**src/rtl/if_fetch_sequencer.sv**
```systemverilog
// Instruction-fetch controller: launches an algorithm, steers the PC/address muxes and
// forwards synchronous-ROM words to decode through a valid/ready handshake with a one-entry skid.
module if_fetch_sequencer #(
   parameter logic [3:0] HALT_OP   = 4'b1111,
   parameter int         MAX_INSTR = 64,
   parameter int         CNT_W     = 7
) (
   input  logic             clk,
   input  logic             rst_n,
   input  logic             start,
   input  logic [2:0]       algo_sel,
   input  logic             abort,
   input  logic [13:0]      instruccion,
   input  logic [3:0]       opcode,
   input  logic             instr_ready,
   output logic [2:0]       sel_dir,
   output logic             sel_pc,
   output logic             pc_en,
   output logic [13:0]      instr_out,
   output logic             instr_valid,
   output logic             busy,
   output logic             done,
   output logic             error,
   output logic [CNT_W-1:0] instr_count
);

   localparam logic [2:0] S_IDLE = 3'd0;
   localparam logic [2:0] S_JUMP = 3'd1;
   localparam logic [2:0] S_FILL = 3'd2;
   localparam logic [2:0] S_RUN  = 3'd3;
   localparam logic [2:0] S_DONE = 3'd4;

   logic [2:0]       state;
   logic [2:0]       state_nxt;
   logic [2:0]       algo_q;
   logic [13:0]      skid_q;
   logic             skid_full;
   logic [CNT_W-1:0] cnt_q;

   logic [13:0] src_word;
   logic [3:0]  src_op;
   logic        src_halt;
   logic        in_run;
   logic        accept;
   logic        wd_hit;
   logic        launch;

   // While the skid holds a word it is the head of the stream; the ROM output behind it is the next word.
   assign src_word = skid_full ? skid_q : instruccion;
   assign src_op   = skid_full ? skid_q[13:10] : opcode;
   assign src_halt = (src_op == HALT_OP);
   assign in_run   = (state == S_RUN);
   assign launch   = (state == S_IDLE) && start && !abort;

   assign instr_valid = in_run && !src_halt;
   assign instr_out   = instr_valid ? src_word : 14'd0;
   assign accept      = instr_valid && instr_ready;
   assign wd_hit      = accept && (cnt_q == CNT_W'(MAX_INSTR - 1));

   assign sel_dir     = algo_q;
   assign sel_pc      = (state == S_JUMP);
   assign pc_en       = (state == S_JUMP) || (state == S_FILL) || accept;
   assign busy        = (state != S_IDLE);
   assign done        = (state == S_DONE);
   assign error       = wd_hit && !abort;
   assign instr_count = cnt_q;

   always_comb begin
      state_nxt = state;
      case (state)
         S_IDLE:  if (start) state_nxt = S_JUMP;
         S_JUMP:  state_nxt = S_FILL;
         S_FILL:  state_nxt = S_RUN;
         S_RUN: begin
            // HALT cannot be accepted, so it always takes precedence over the watchdog.
            if (src_halt)    state_nxt = S_DONE;
            else if (wd_hit) state_nxt = S_IDLE;
         end
         S_DONE:  state_nxt = S_IDLE;
         default: state_nxt = S_IDLE;
      endcase
      if (abort) state_nxt = S_IDLE;
   end

   always_ff @(posedge clk or negedge rst_n) begin
      if (!rst_n) begin
         state     <= S_IDLE;
         algo_q    <= 3'd0;
         skid_full <= 1'b0;
         cnt_q     <= '0;
      end else begin
         state <= state_nxt;
         if (launch) begin
            algo_q <= algo_sel;
            cnt_q  <= '0;
         end else if (accept && !abort) begin
            cnt_q <= cnt_q + CNT_W'(1);
         end
         if (abort || !in_run || wd_hit) begin
            skid_full <= 1'b0;
         end else if (skid_full && instr_ready) begin
            skid_full <= 1'b0;
         end else if (!skid_full && instr_valid && !instr_ready) begin
            skid_full <= 1'b1;
         end
      end
   end

   // Payload only; its validity is carried entirely by skid_full.
   always_ff @(posedge clk) begin
      if (in_run && !skid_full && instr_valid && !instr_ready && !abort) begin
         skid_q <= instruccion;
      end
   end

endmodule

```
**config.mk**
```make
export PLATFORM = asap7
export DESIGN_NAME = if_fetch_sequencer
export DESIGN_NICKNAME = d
export VERILOG_FILES = /design/src/rtl/if_fetch_sequencer.sv
export SDC_FILE = /design/constraint.sdc
export NUM_CORES = 1
export LEC_CHECK = 0
export ABC_AREA = 0
export ABC_CLOCK_PERIOD_IN_PS = 725
export BUFFER_PORTS_ARGS = -buffer_cell BUFx2_ASAP7_75t_R
export CAP_MARGIN = 20
export CELL_PAD_IN_SITES_DETAIL_PLACEMENT = 0
export CELL_PAD_IN_SITES_GLOBAL_PLACEMENT = 1
export CORE_MARGIN = 1
export CORE_UTILIZATION = 25
export CORNER = TC
export CTS_BUF_LIST = BUFx16f_ASAP7_75t_R
export DETAILED_ROUTE_END_ITERATION = 10
export GPL_ROUTABILITY_DRIVEN = 0
export PLACE_DENSITY = 0.67
export SYNTH_ARGS = -nofsm -noshare
export SYNTH_HDL_FRONTEND = slang
export SYNTH_SLANG_ARGS = --single-unit
```
**constraint.sdc**
```tcl
# times in ps, capacitances in fF
create_clock -name clk -period 725 [get_ports clk]
set_input_delay 108.75 -clock clk [delete_from_list [all_inputs] [get_ports clk]]
set_output_delay 108.75 -clock clk [all_outputs]
set_load 0.5 [all_outputs]
```
==> results of run 1 <==
==> cells in the mapped netlist <==
library cell	instances	area share, %
AO21x1	23	8.0
OR5x1	5	2.3
BUFx2	5	1.4
AND4x1	2	0.81
TIEHIx1	1	0.17
AND5x2	2	2.3
OA211x2	13	6.0
AND3x1	27	9.3
BUFx3	3	1.0
INVx1	45	7.8
AOI21x1	1	0.46
OR3x1	3	1.0
AO22x2	1	0.58
NOR2x1	7	2.4
AO31x2	4	3.7
DFFHQNx1	14	16
BUFx6f	4	2.3
AND4x2	2	0.92
NAND2x1	16	5.5
XOR2x2	1	0.63
NOR3x1	2	1.3
OR2x2	1	0.35
DFFASRHQNx1	14	21
AND2x2	7	2.4
AND5x1	1	0.46
OR4x1	4	1.6
==> stage by stage <==
step | utilization [%] | hold WS (ps)
final | 32.82 | 65.34
after global routing | 32.82 | 68.22
after CTS | 32.82 | 65.94
after detailed placement | 31.76 | 65.07
after global placement | 31.76 | 64.96
after floorplan | - | 63.34
==> sequential cells by signal (all words and copies together), names as in the netlist <==
name and flops:
state 3, skid_full 1, instr_count 7, skid_q 14, sel_dir 3
==> tightest hold or removal path: cells and delay by family (launching register included) <==
family	cells	cell delay (ps)
AO/OA/AOI/OAI	1	21
buffers and inverters	1	10
flip-flops	1	48
==> report_power, final <==
| part | switching [mW] | internal, mW |
|---|---|---|
| logic | 0.0210 | 0.0231 |
| registers | 0.00822 | 0.0637 |
| clock network | 0.0173 | 0.0293 |
==> cells by family after synthesis <==
family | Yosys count | share of synthesized area [%]
AND/OR/NAND/NOR | 79 | 30.80
buffers and inverters | 57 | 12.57
AO/OA/AOI/OAI | 42 | 18.69
flip-flops | 28 | 37.14
XOR/XNOR | 1 | 0.6344
other | 1 | 0.1730
==> cell type report <==
type,count,area share (%)
clock inverter,1,0.2287
multi-input combinational,122,39.75
tie,14,1.921
clock buffer,3,3.019
tap,72,6.587
timing repair buffer,56,12.85
inverter,45,6.176
sequential,28,29.46
==> path summary, 6_finish.rpt <==
check | end | cells after the start | slack [ps] | from
setup / recovery | instr_out[12] | 5 | 209 | skid_full
hold / removal | skid_q[3] | 2 | 65 | skid_q[3]
setup reg to reg | skid_q[13] | 5 | 320 | skid_full
hold reg to reg | skid_q[3] | 2 | 65 | skid_q[3]
max in group asynchronous | state[2] | 1 | 632 | rst_n
min in group asynchronous | sel_dir[0] | 1 | 76 | rst_n
==> routing by layer <==
metal  vias up  GRT usage [%]  wire, um
M7           -              0         0
M6           0              0         0
M5           0         0.7295        10
M4          15          2.797        75
M3         124          8.167       241
M2        1100          12.36       267
M1         805              -         -
==> cell usage in the layout (no fill, tap or decap), types with 3 or more instances in the layout <==
cell type,instances
AND2x2,7
AO21x1,23
BUFx2,55
OR3x1,3
AO31x2,4
NOR2x1,7
DFFASRHQNx1,14
BUFx16f,3
TIEHIx1,14
NAND2x1,16
AND3x1,27
OR5x1,5
OA211x2,13
INVx1,45
DFFHQNx1,14
OR4x1,4
==> impl_results.md, run 1 <==
- Outcome: completed
- I/O pins: 56
- Final Slew Violations: 0
- Critical path cell sequence: NOR2x1 -> AOI21x1 -> AND4x2 -> OA211x2 -> BUFx2
- Number of synthesized register bits: 28
- Post-Layout Cell Count: 341
- Final setup fails: 0
- CTS tree: done
- WS Path Type: register to output pin
- Final Power: 162.7 uW
- Vias/cell: 5.994
- Area of the multi-input gates: 12.67 um^2
- Post-CTS Resized: 0
- Final hold vios: 0
- Die area: 145.3 um^2
- Slowest cell on crit path: DFFASRHQNx1
- Die Wd: 12.06 um
- Post-Synthesis Cells: 208
- DP Area: 30.84 um^2
- Setup WS pre-CTS: 250.0 ps
- Core area: 97.10 um^2
- Worst setup SP type: register
- Total number of vias: 2044
- Power per cell area: 5106 nW/um^2
- Hold_buf cts: 0
- Initial Util: 26.04%
- 1st-iter DRT viols: 61
- RSZ-0062 raised after global routing: no
- CP Capture Type: output pin
- Hold WC Path Type: register to register
- Detailed Place HPWL: 436.5 um
- Fillcell total: 509
- Total grt overflow: 0
- CP required: 616 ps
- Rel. slew slack: 19.80%
- Fin crit period: 516.0 ps
- Fin nets: 296
- WL final: 594 um
- Port Buffer Count: 55
- First drt pass iteration count: 2
- Synth warn: 1
- Drt wl/cell: 1.742 um
- Residual DRC count: 0
- Buf/Inv on CP: 1
- Clock Tree Buf Depth: 2
- Final worst slack: 209.0 ps
- Slew @ Worst Pin: 256.6 ps
- Design area: 31.87 um^2
- Leakage power: 25.68 nW
- Clock root buffer: BUFx16f
- Crit-path leading delay family: flip-flops
- Dpl cells: 337
- CP Max Fanout: 30
- Seq. cell area: 9.390 um^2
- Largest net degree at the start of global routing: 31
- WP data arrival: 407 ps
- Num rows: 36
- First-pass GRT wire length: 943 um
- Diodes inserted: 0
- Clock Sinks: 28
- H-Tree Level Count: 1
- Number of global-route vias before repair: 1840
- Routed Antenna Nets: 0
- Slowest cell delay on critical path: 162 ps
- Setup TNS Final: 0 ps
- Mapped cell area: 25.28 um^2
- Num CTS Buffers: 3
- Die height: 12.06 um
- Maximum vdd drop: 0.001436 V
- Post-CTS Setup Bufs: 0
- Setup Skew: 1.999 ps
- Synth Area per Inst: 0.1215 um^2
- Seq/Total Area, Yosys: 37.14%
- Max Cap Violations: 0
- Period Utilization, post-route: 71.17%
- Worst skew pair latency: 38 ps
- Clock transition at path regs: 13 ps
- Fmax: 1.938 GHz
- Area growth from synthesis to layout: 26.07%
- Synth cell types: 26
- Global-route usage over all layers: 4.881%
- Share of cells above drive strength 1: 33.83%
Power figures use the tool's default switching activity.
==> run 2, diff against run 1 <==
ABC_AREA = 1   (was 0)
ABC_CLOCK_PERIOD_IN_PS = 530   (was 725)
PLACE_DENSITY = 0.66   (was 0.67)
clock period = 530 ps   (was 725 ps; I/O delays follow)
==> impl_results.md, run 2 <==
- WL final: 478 um (was 594 um)
- Die area: 146.9 um^2 (was 145.3 um^2)
- Port Buffer Count: 55 (unchanged)
- CP required: 451 ps (was 616 ps)
- CTS tree: done (unchanged)
- Fin crit period: 451.7 ps
- Yosys top cell by area: DFFASRHQNx1 (unchanged)
- CP Capture Type: output pin (unchanged)
- Fin nets: 294 (was 296)
- Outcome: completed (unchanged)
- Residual DRC count: 0 (unchanged)
- Maximum vdd drop: 0.002784 V (was 0.001436 V)
- Post-CTS Setup Bufs: 0 (unchanged)
- First-pass GRT wire length: 802 um (was 943 um)
- Clock transition at path regs: 13 ps (about the same)
- First drt pass iteration count: 3 (was 2)
- Seq/Total Area, Yosys: 36.67% (was 37.14%)
- Synth Area per Inst: 0.1274 um^2 (was 0.1215 um^2)
- Max Used Layer: M5 (unchanged)
- Die height: 12.12 um (was 12.06 um)
- Top cell type's share of synthesized area: 20.73% (was 20.99%)
- Hold WC Path Type: primary input to asynchronous set/reset pin (was register to register)
- Most common cell in the netlist: NAND2x1 (was INVx1)
- Drt wl/cell: 1.402 um (was 1.742 um)
- Fmax: 2.214 GHz
- Number of flip-flops in the largest register: 14 (unchanged)
- Diodes inserted: 0 (unchanged)
- WL M3: 194 um (was 241 um)
- Power per cell area: 8430 nW/um^2 (was 5106 nW/um^2)
- H-Tree Level Count: 1 (unchanged)
- Clock Tree Buf Depth: 2 (unchanged)
- Num rows: 37 (was 36)
- Largest net degree at the start of global routing: 28 (was 31)
- Synth Flop Type: DFFHQNx1 (unchanged)
- Most common cell after layout, fill and taps aside: BUFx2 (unchanged)
- Die Wd: 12.12 um (was 12.06 um)
- Synth cell types: 25 (was 26)
- Initial Util: 25.52% (was 26.04%)
- Dominant cells by area after synthesis: DFFASRHQNx1 21%, DFFHQNx1 16%, OAI21x1 10% (was DFFASRHQNx1 21%, DFFHQNx1 16%, AND3x1 9.3%)
- Post-Synthesis Cells: 201 (was 208)
- Most frequent cells after synthesis: 28 x NAND2x1, 26 x NOR2x1, 23 x OAI21x1, 22 x AO21x1, 19 x AND2x2 (was 45 x INVx1, 27 x AND3x1, 23 x AO21x1, 16 x NAND2x1)
- Leakage power: 26.58 nW (was 25.68 nW)
- CP Max Fanout: 17 (was 30)
- Area growth from synthesis to layout: 27.45% (was 26.07%)
- Post-CTS Resized: 0 (unchanged)
- Global-route usage over all layers: 4.141% (was 4.881%)
- Number of global-route vias before repair: 1733 (was 1840)
- Num CTS Buffers: 3 (unchanged)
- Routed Antenna Nets: 0 (unchanged)
- Worst skew pair latency: 39 ps (was 38 ps)
- Layout Utilization: 32.52% (was 32.82%)
- R2R Setup Slk: 181 ps (was 320 ps)
- Worst setup SP type: register (unchanged)
- Max Cap Violations: 0 (unchanged)
- Total number of vias: 1748 (was 2044)
- Core area: 100.3 um^2 (was 97.10 um^2)
- Setup TNS Final: 0 ps (unchanged)
- Mapped cell area: 25.60 um^2 (was 25.28 um^2)
- Rel. slew slack: 55.09% (was 19.80%)
- Setup Skew: 2.851 ps (was 1.999 ps)
- Final setup fails: 0 (unchanged)
- Number of synthesized register bits: 28 (unchanged)
- Clock root buffer: BUFx16f (unchanged)
- Period Utilization, post-route: 85.22%
- M2 WL: 210 um (was 267 um)
- WP data arrival: 372 ps (was 407 ps)
- Clock Sinks: 28 (unchanged)
- RSZ-0062 raised after global routing: no (unchanged)
- Vias/cell: 5.126 (was 5.994)
- I/O pins: 56 (unchanged)
- Fraction of registers with async set/reset: 50.00% (unchanged)
- Total grt overflow: 0 (unchanged)
- Final hold vios: 0 (unchanged)
- Synth warn: 1 (unchanged)
- Most flop-heavy register: skid_q (unchanged)
- Final Slew Violations: 0 (unchanged)
- Detailed Place HPWL: 383.4 um (was 436.5 um)
- WS Path Type: register to output pin (unchanged)
- 1st-iter DRT viols: 17 (was 61)
- Most frequent cells in the layout: 55 x BUFx2, 28 x NAND2x1, 26 x NOR2x1 (was 55 x BUFx2, 45 x INVx1, 27 x AND3x1)
- Slew @ Worst Pin: 143.7 ps (was 256.6 ps)
- Hold_buf cts: 0 (unchanged)
- Share of cells above drive strength 1: 35.58% (was 33.83%)
- DR WL M4: 62 um (was 75 um)
run 2: path summary, 6_finish.rpt:
kind                           start              to  depth (start not counted)
min                            rst_n  instr_count[1]                          1
max reg2reg                skid_full  instr_count[0]                          8
max in group asynchronous      rst_n        state[2]                          1
max                        skid_full           pc_en                          7
min reg2reg                skid_q[9]       skid_q[9]                          1
min in group clk           skid_q[9]       skid_q[9]                          1
run 2: logic make-up after synthesis:
logic type                Yosys count  synth area share (%)
and+or+nand+nor                    89                 32.23
xor gates and xnor gates            4                 2.506
AOI/OAI and AO/OA                  51                 20.67
buffers and inverters              28                 7.745
DFF                                28                 36.67
other                               1                0.1708
run 2: final cells by class:
cell class                      count  area (um^2)
Clock buffer                        3       0.9623
Clock inverter                      1      0.07290
Fill cell                         496        67.71
Inverter                           19       0.8602
Multi-Input combinational cell    144        14.19
Sequential cell                    28        9.390
Tap cell                           74        2.158
Tie cell                           14       0.6124
Timing Repair Buffer               58        4.389
run 2: metal layers:
| layer | vias to the layer above | track usage (%) |
|---|---|---|
| M1 | 754 | - |
| M2 | 900 | 9.867 |
| M3 | 78 | 6.731 |
| M4 | 16 | 3.188 |
| M5 | 0 | 0.7826 |
| M6 | 0 | 0 |
| M7 | - | 0 |
run 2: where the power goes:
group / switching (mW) / internal (mW)
Sequential: 0.0242 / 0.0999
Combinational: 0.0412 / 0.0462
Clock: 0.0234 / 0.0401
Total: 0.0888 / 0.186
run 2: stage by stage:
step / setup WS, ps / instance area [um^2] / total power [mW] / instances / hold slack (ps)
final: 78.34 / 32.63 / 0.2751 / 341 / 47.89
after detailed placement: 117.4 / 31.59 / 0.2145 / 337 / 53.22
after global routing: 49.62 / 32.63 / 0.2861 / 341 / 49.30
after CTS: 73.27 / 32.63 / 0.2783 / 341 / 48.17
after global placement: 123.7 / 31.39 / 0.2128 / 336 / 53.00
after floorplan: 208.4 / 26.17 / 0.1920 / 214 / 51.11
run 2: worst max-delay path, stage by stage (launching register included):
cell and delay, ps:
DFFASRHQNx1 118, NOR2x1 40, NOR2x1 23, NOR2x2 19, AOI21x1 55, NAND2x1 38, NAND2x1 19, BUFx2 20
==> run 3, diff against run 2 <==
ABC_AREA = unset   (was 1)
PLACE_DENSITY = 0.67   (was 0.66)
==> impl_results.md, run 3 (synthesized netlist as in run 1, its figures left out) <==
- Outcome: completed (unchanged)
- Largest net degree at the start of global routing: 24 (was 28)
- WS Path Type: register to output pin (unchanged)
- Dpl cells: 338 (was 337)
- Port Buffer Count: 55 (unchanged)
- I/O pins: 56 (unchanged)
- Rel. slew slack: 67.19% (was 55.09%)
- Final Slew Violations: 0 (unchanged)
- Clock power frac: 28.6% (was 23.1%)
- Fmax: 2.581 GHz (was 2.214 GHz)
- Clock Sinks: 28 (unchanged)
- CTS tree: done (unchanged)
- Comb pwr share: 27.4% (was 31.8%)
- Sequential share of power: 44.0% (was 45.1%)
- Cell-internal power: 158.9 uW (was 186.2 uW)
- M2 WL: 260 um (was 210 um)
- WL final: 590 um (was 478 um)
- Number of global-route vias before repair: 1852 (was 1733)
- Period Utilization, post-route: 73.10% (was 85.22%)
- First-pass GRT wire length: 931 um (was 802 um)
- Maximum vdd drop: 0.003228 V (was 0.002784 V)
- Residual DRC count: 0 (unchanged)
- WL M3: 241 um (was 194 um)
- Final hold vios: 0 (unchanged)
- Num rows: 36 (was 37)
- Total number of vias: 2001 (was 1748)
- Fin nets: 297 (was 294)
- 1st-iter DRT viols: 30 (was 17)
- Sw Pwr: 63.67 uW (was 88.83 uW)
- Worst skew pair latency: 39 ps (about the same)
- Max Used Layer: M5 (unchanged)
- Die area: 145.3 um^2 (was 146.9 um^2)
- Num CTS Buffers: 3 (unchanged)
- Post-Layout Cell Count: 342 (was 341)
- Max Cap Violations: 0 (unchanged)
- Most common cell after layout, fill and taps aside: BUFx2 (unchanged)
- CP required: 451 ps (about the same)
- Final setup fails: 0 (unchanged)
- Vias/cell: 5.851 (was 5.126)
- Hold_buf cts: 0 (unchanged)
- CP Max Fanout: 17 (unchanged)
- Post-CTS Resized: 0 (unchanged)
- Number of flip-flops in the largest register: 14 (unchanged)
- Clock transition at path regs: 13 ps (about the same)
- H-Tree Level Count: 1 (unchanged)
- Share of cells above drive strength 1: 34.07% (was 35.58%)
- Fin crit period: 387.4 ps (was 451.7 ps)
- CP Capture Type: output pin (unchanged)
- Worst setup SP type: register (unchanged)
- First drt pass iteration count: 3 (unchanged)
- Global-route usage over all layers: 4.854% (was 4.141%)
- WP data arrival: 308 ps (was 372 ps)
- Initial Util: 26.04% (was 25.52%)
- Switch share: 28.60% (was 32.29%)
- Most frequent cells in the layout: 55 x BUFx2, 45 x INVx1, 27 x AND3x1 (was 55 x BUFx2, 28 x NAND2x1, 26 x NOR2x1)
- Clock root buffer: BUFx16f (unchanged)
- Area growth from synthesis to layout: 26.41% (was 27.45%)
- Leakage power: 25.88 nW (was 26.58 nW)
- Slew @ Worst Pin: 105.0 ps (was 143.7 ps)
- RSZ-0062 raised after global routing: no (unchanged)
- Setup TNS Final: 0 ps (unchanged)
- Die height: 12.06 um (was 12.12 um)
- DR WL M4: 78 um (was 62 um)
- Total grt overflow: 0 (unchanged)
- Hold WC Path Type: primary input to asynchronous set/reset pin (unchanged)
- Most flop-heavy register: skid_q (unchanged)
- Drt wl/cell: 1.725 um (was 1.402 um)
- Power per cell area: 6965 nW/um^2 (was 8430 nW/um^2)
- Die Wd: 12.06 um (was 12.12 um)
- Post-CTS Setup Bufs: 0 (unchanged)
- Detailed Place HPWL: 434.3 um (was 383.4 um)
- Core area: 97.10 um^2 (was 100.3 um^2)
- Routed Antenna Nets: 0 (unchanged)
- Setup Skew: 2.818 ps (was 2.851 ps)
- Diodes inserted: 0 (unchanged)
- Clock Tree Buf Depth: 2 (unchanged)
## run 3: cell count changes in the layout (fill, tap and decap cells not counted), sizes merged, moves of 5 or more
cell,before,now
AND2,20,7
AND3,5,27
INV,20,46
NAND2,31,16
NOR2,28,7
OA211,0,13
OAI21,23,0
OR5,0,5
## run 3: final timing paths
| path | startpoint | endpoint | slack (ps) | cells past startpoint |
|---|---|---|---|---|
| worst max-delay path | skid_full | instr_out[8] | 143 | 5 |
| min in group clk | skid_q[3] | skid_q[3] | 65 | 2 |
| worst max register to register | skid_full | skid_q[1] | 222 | 5 |
| worst min-delay path | rst_n | sel_dir[0] | 47 | 1 |
| worst min register to register | skid_q[3] | skid_q[3] | 65 | 2 |
| max in group asynchronous | rst_n | instr_count[0] | 467 | 1 |
## run 3: critical path: stages, from the launching register on
cell,delay (ps)
DFFASRHQNx1,90
AND5x2,43
AOI21x1,16
AND4x2,62
OA211x2,37
BUFx2,18
## run 3: metrics by stage
stage | area (um^2) | worst slack, ps | hold WS, ps | total power [mW] | util, %
2_1_floorplan | 25.85 | 219.3 | 58.34 | 0.1453 | -
5_1_grt | 31.96 | 132.4 | 49.49 | 0.2300 | 32.91
3_5_place_dp | 30.92 | 182.0 | 64.79 | 0.1604 | 31.85
3_3_place_gp | 30.92 | 186.3 | 64.77 | 0.1604 | 31.85
4_1_cts | 31.96 | 139.8 | 48.02 | 0.2241 | 32.91
6_report | 31.96 | 142.6 | 47.28 | 0.2226 | 32.91
## run 3: layer usage
layer / up-vias / global-route usage [%]
M1: 807 / -
M2: 1069 / 11.85
M3: 112 / 8.396
M4: 13 / 2.932
M5: 0 / 0.7015
M6: 0 / 0
M7: - / 0
## run 3: power groups by stage
stage	registers [mW]	logic, mW	clock network, mW
floorplan	0.0962	0.0491	0
global placement	0.0994	0.0611	0
detailed placement	0.0994	0.0609	0
CTS	0.0982	0.0613	0.0646
global route	0.0993	0.0650	0.0657
finish	0.0979	0.0609	0.0637
## run 3: layout make-up
cell class / count / area [um^2]
flip-flops and latches: 28 / 9.390
repair buffers: 57 / 4.184
multi-input cells: 122 / 12.67
clock buffers: 3 / 0.9623
inverters: 45 / 1.968
fillers: 508 / 65.14
tie cells: 14 / 0.6124
clock inverters: 1 / 0.07290
well taps: 72 / 2.100
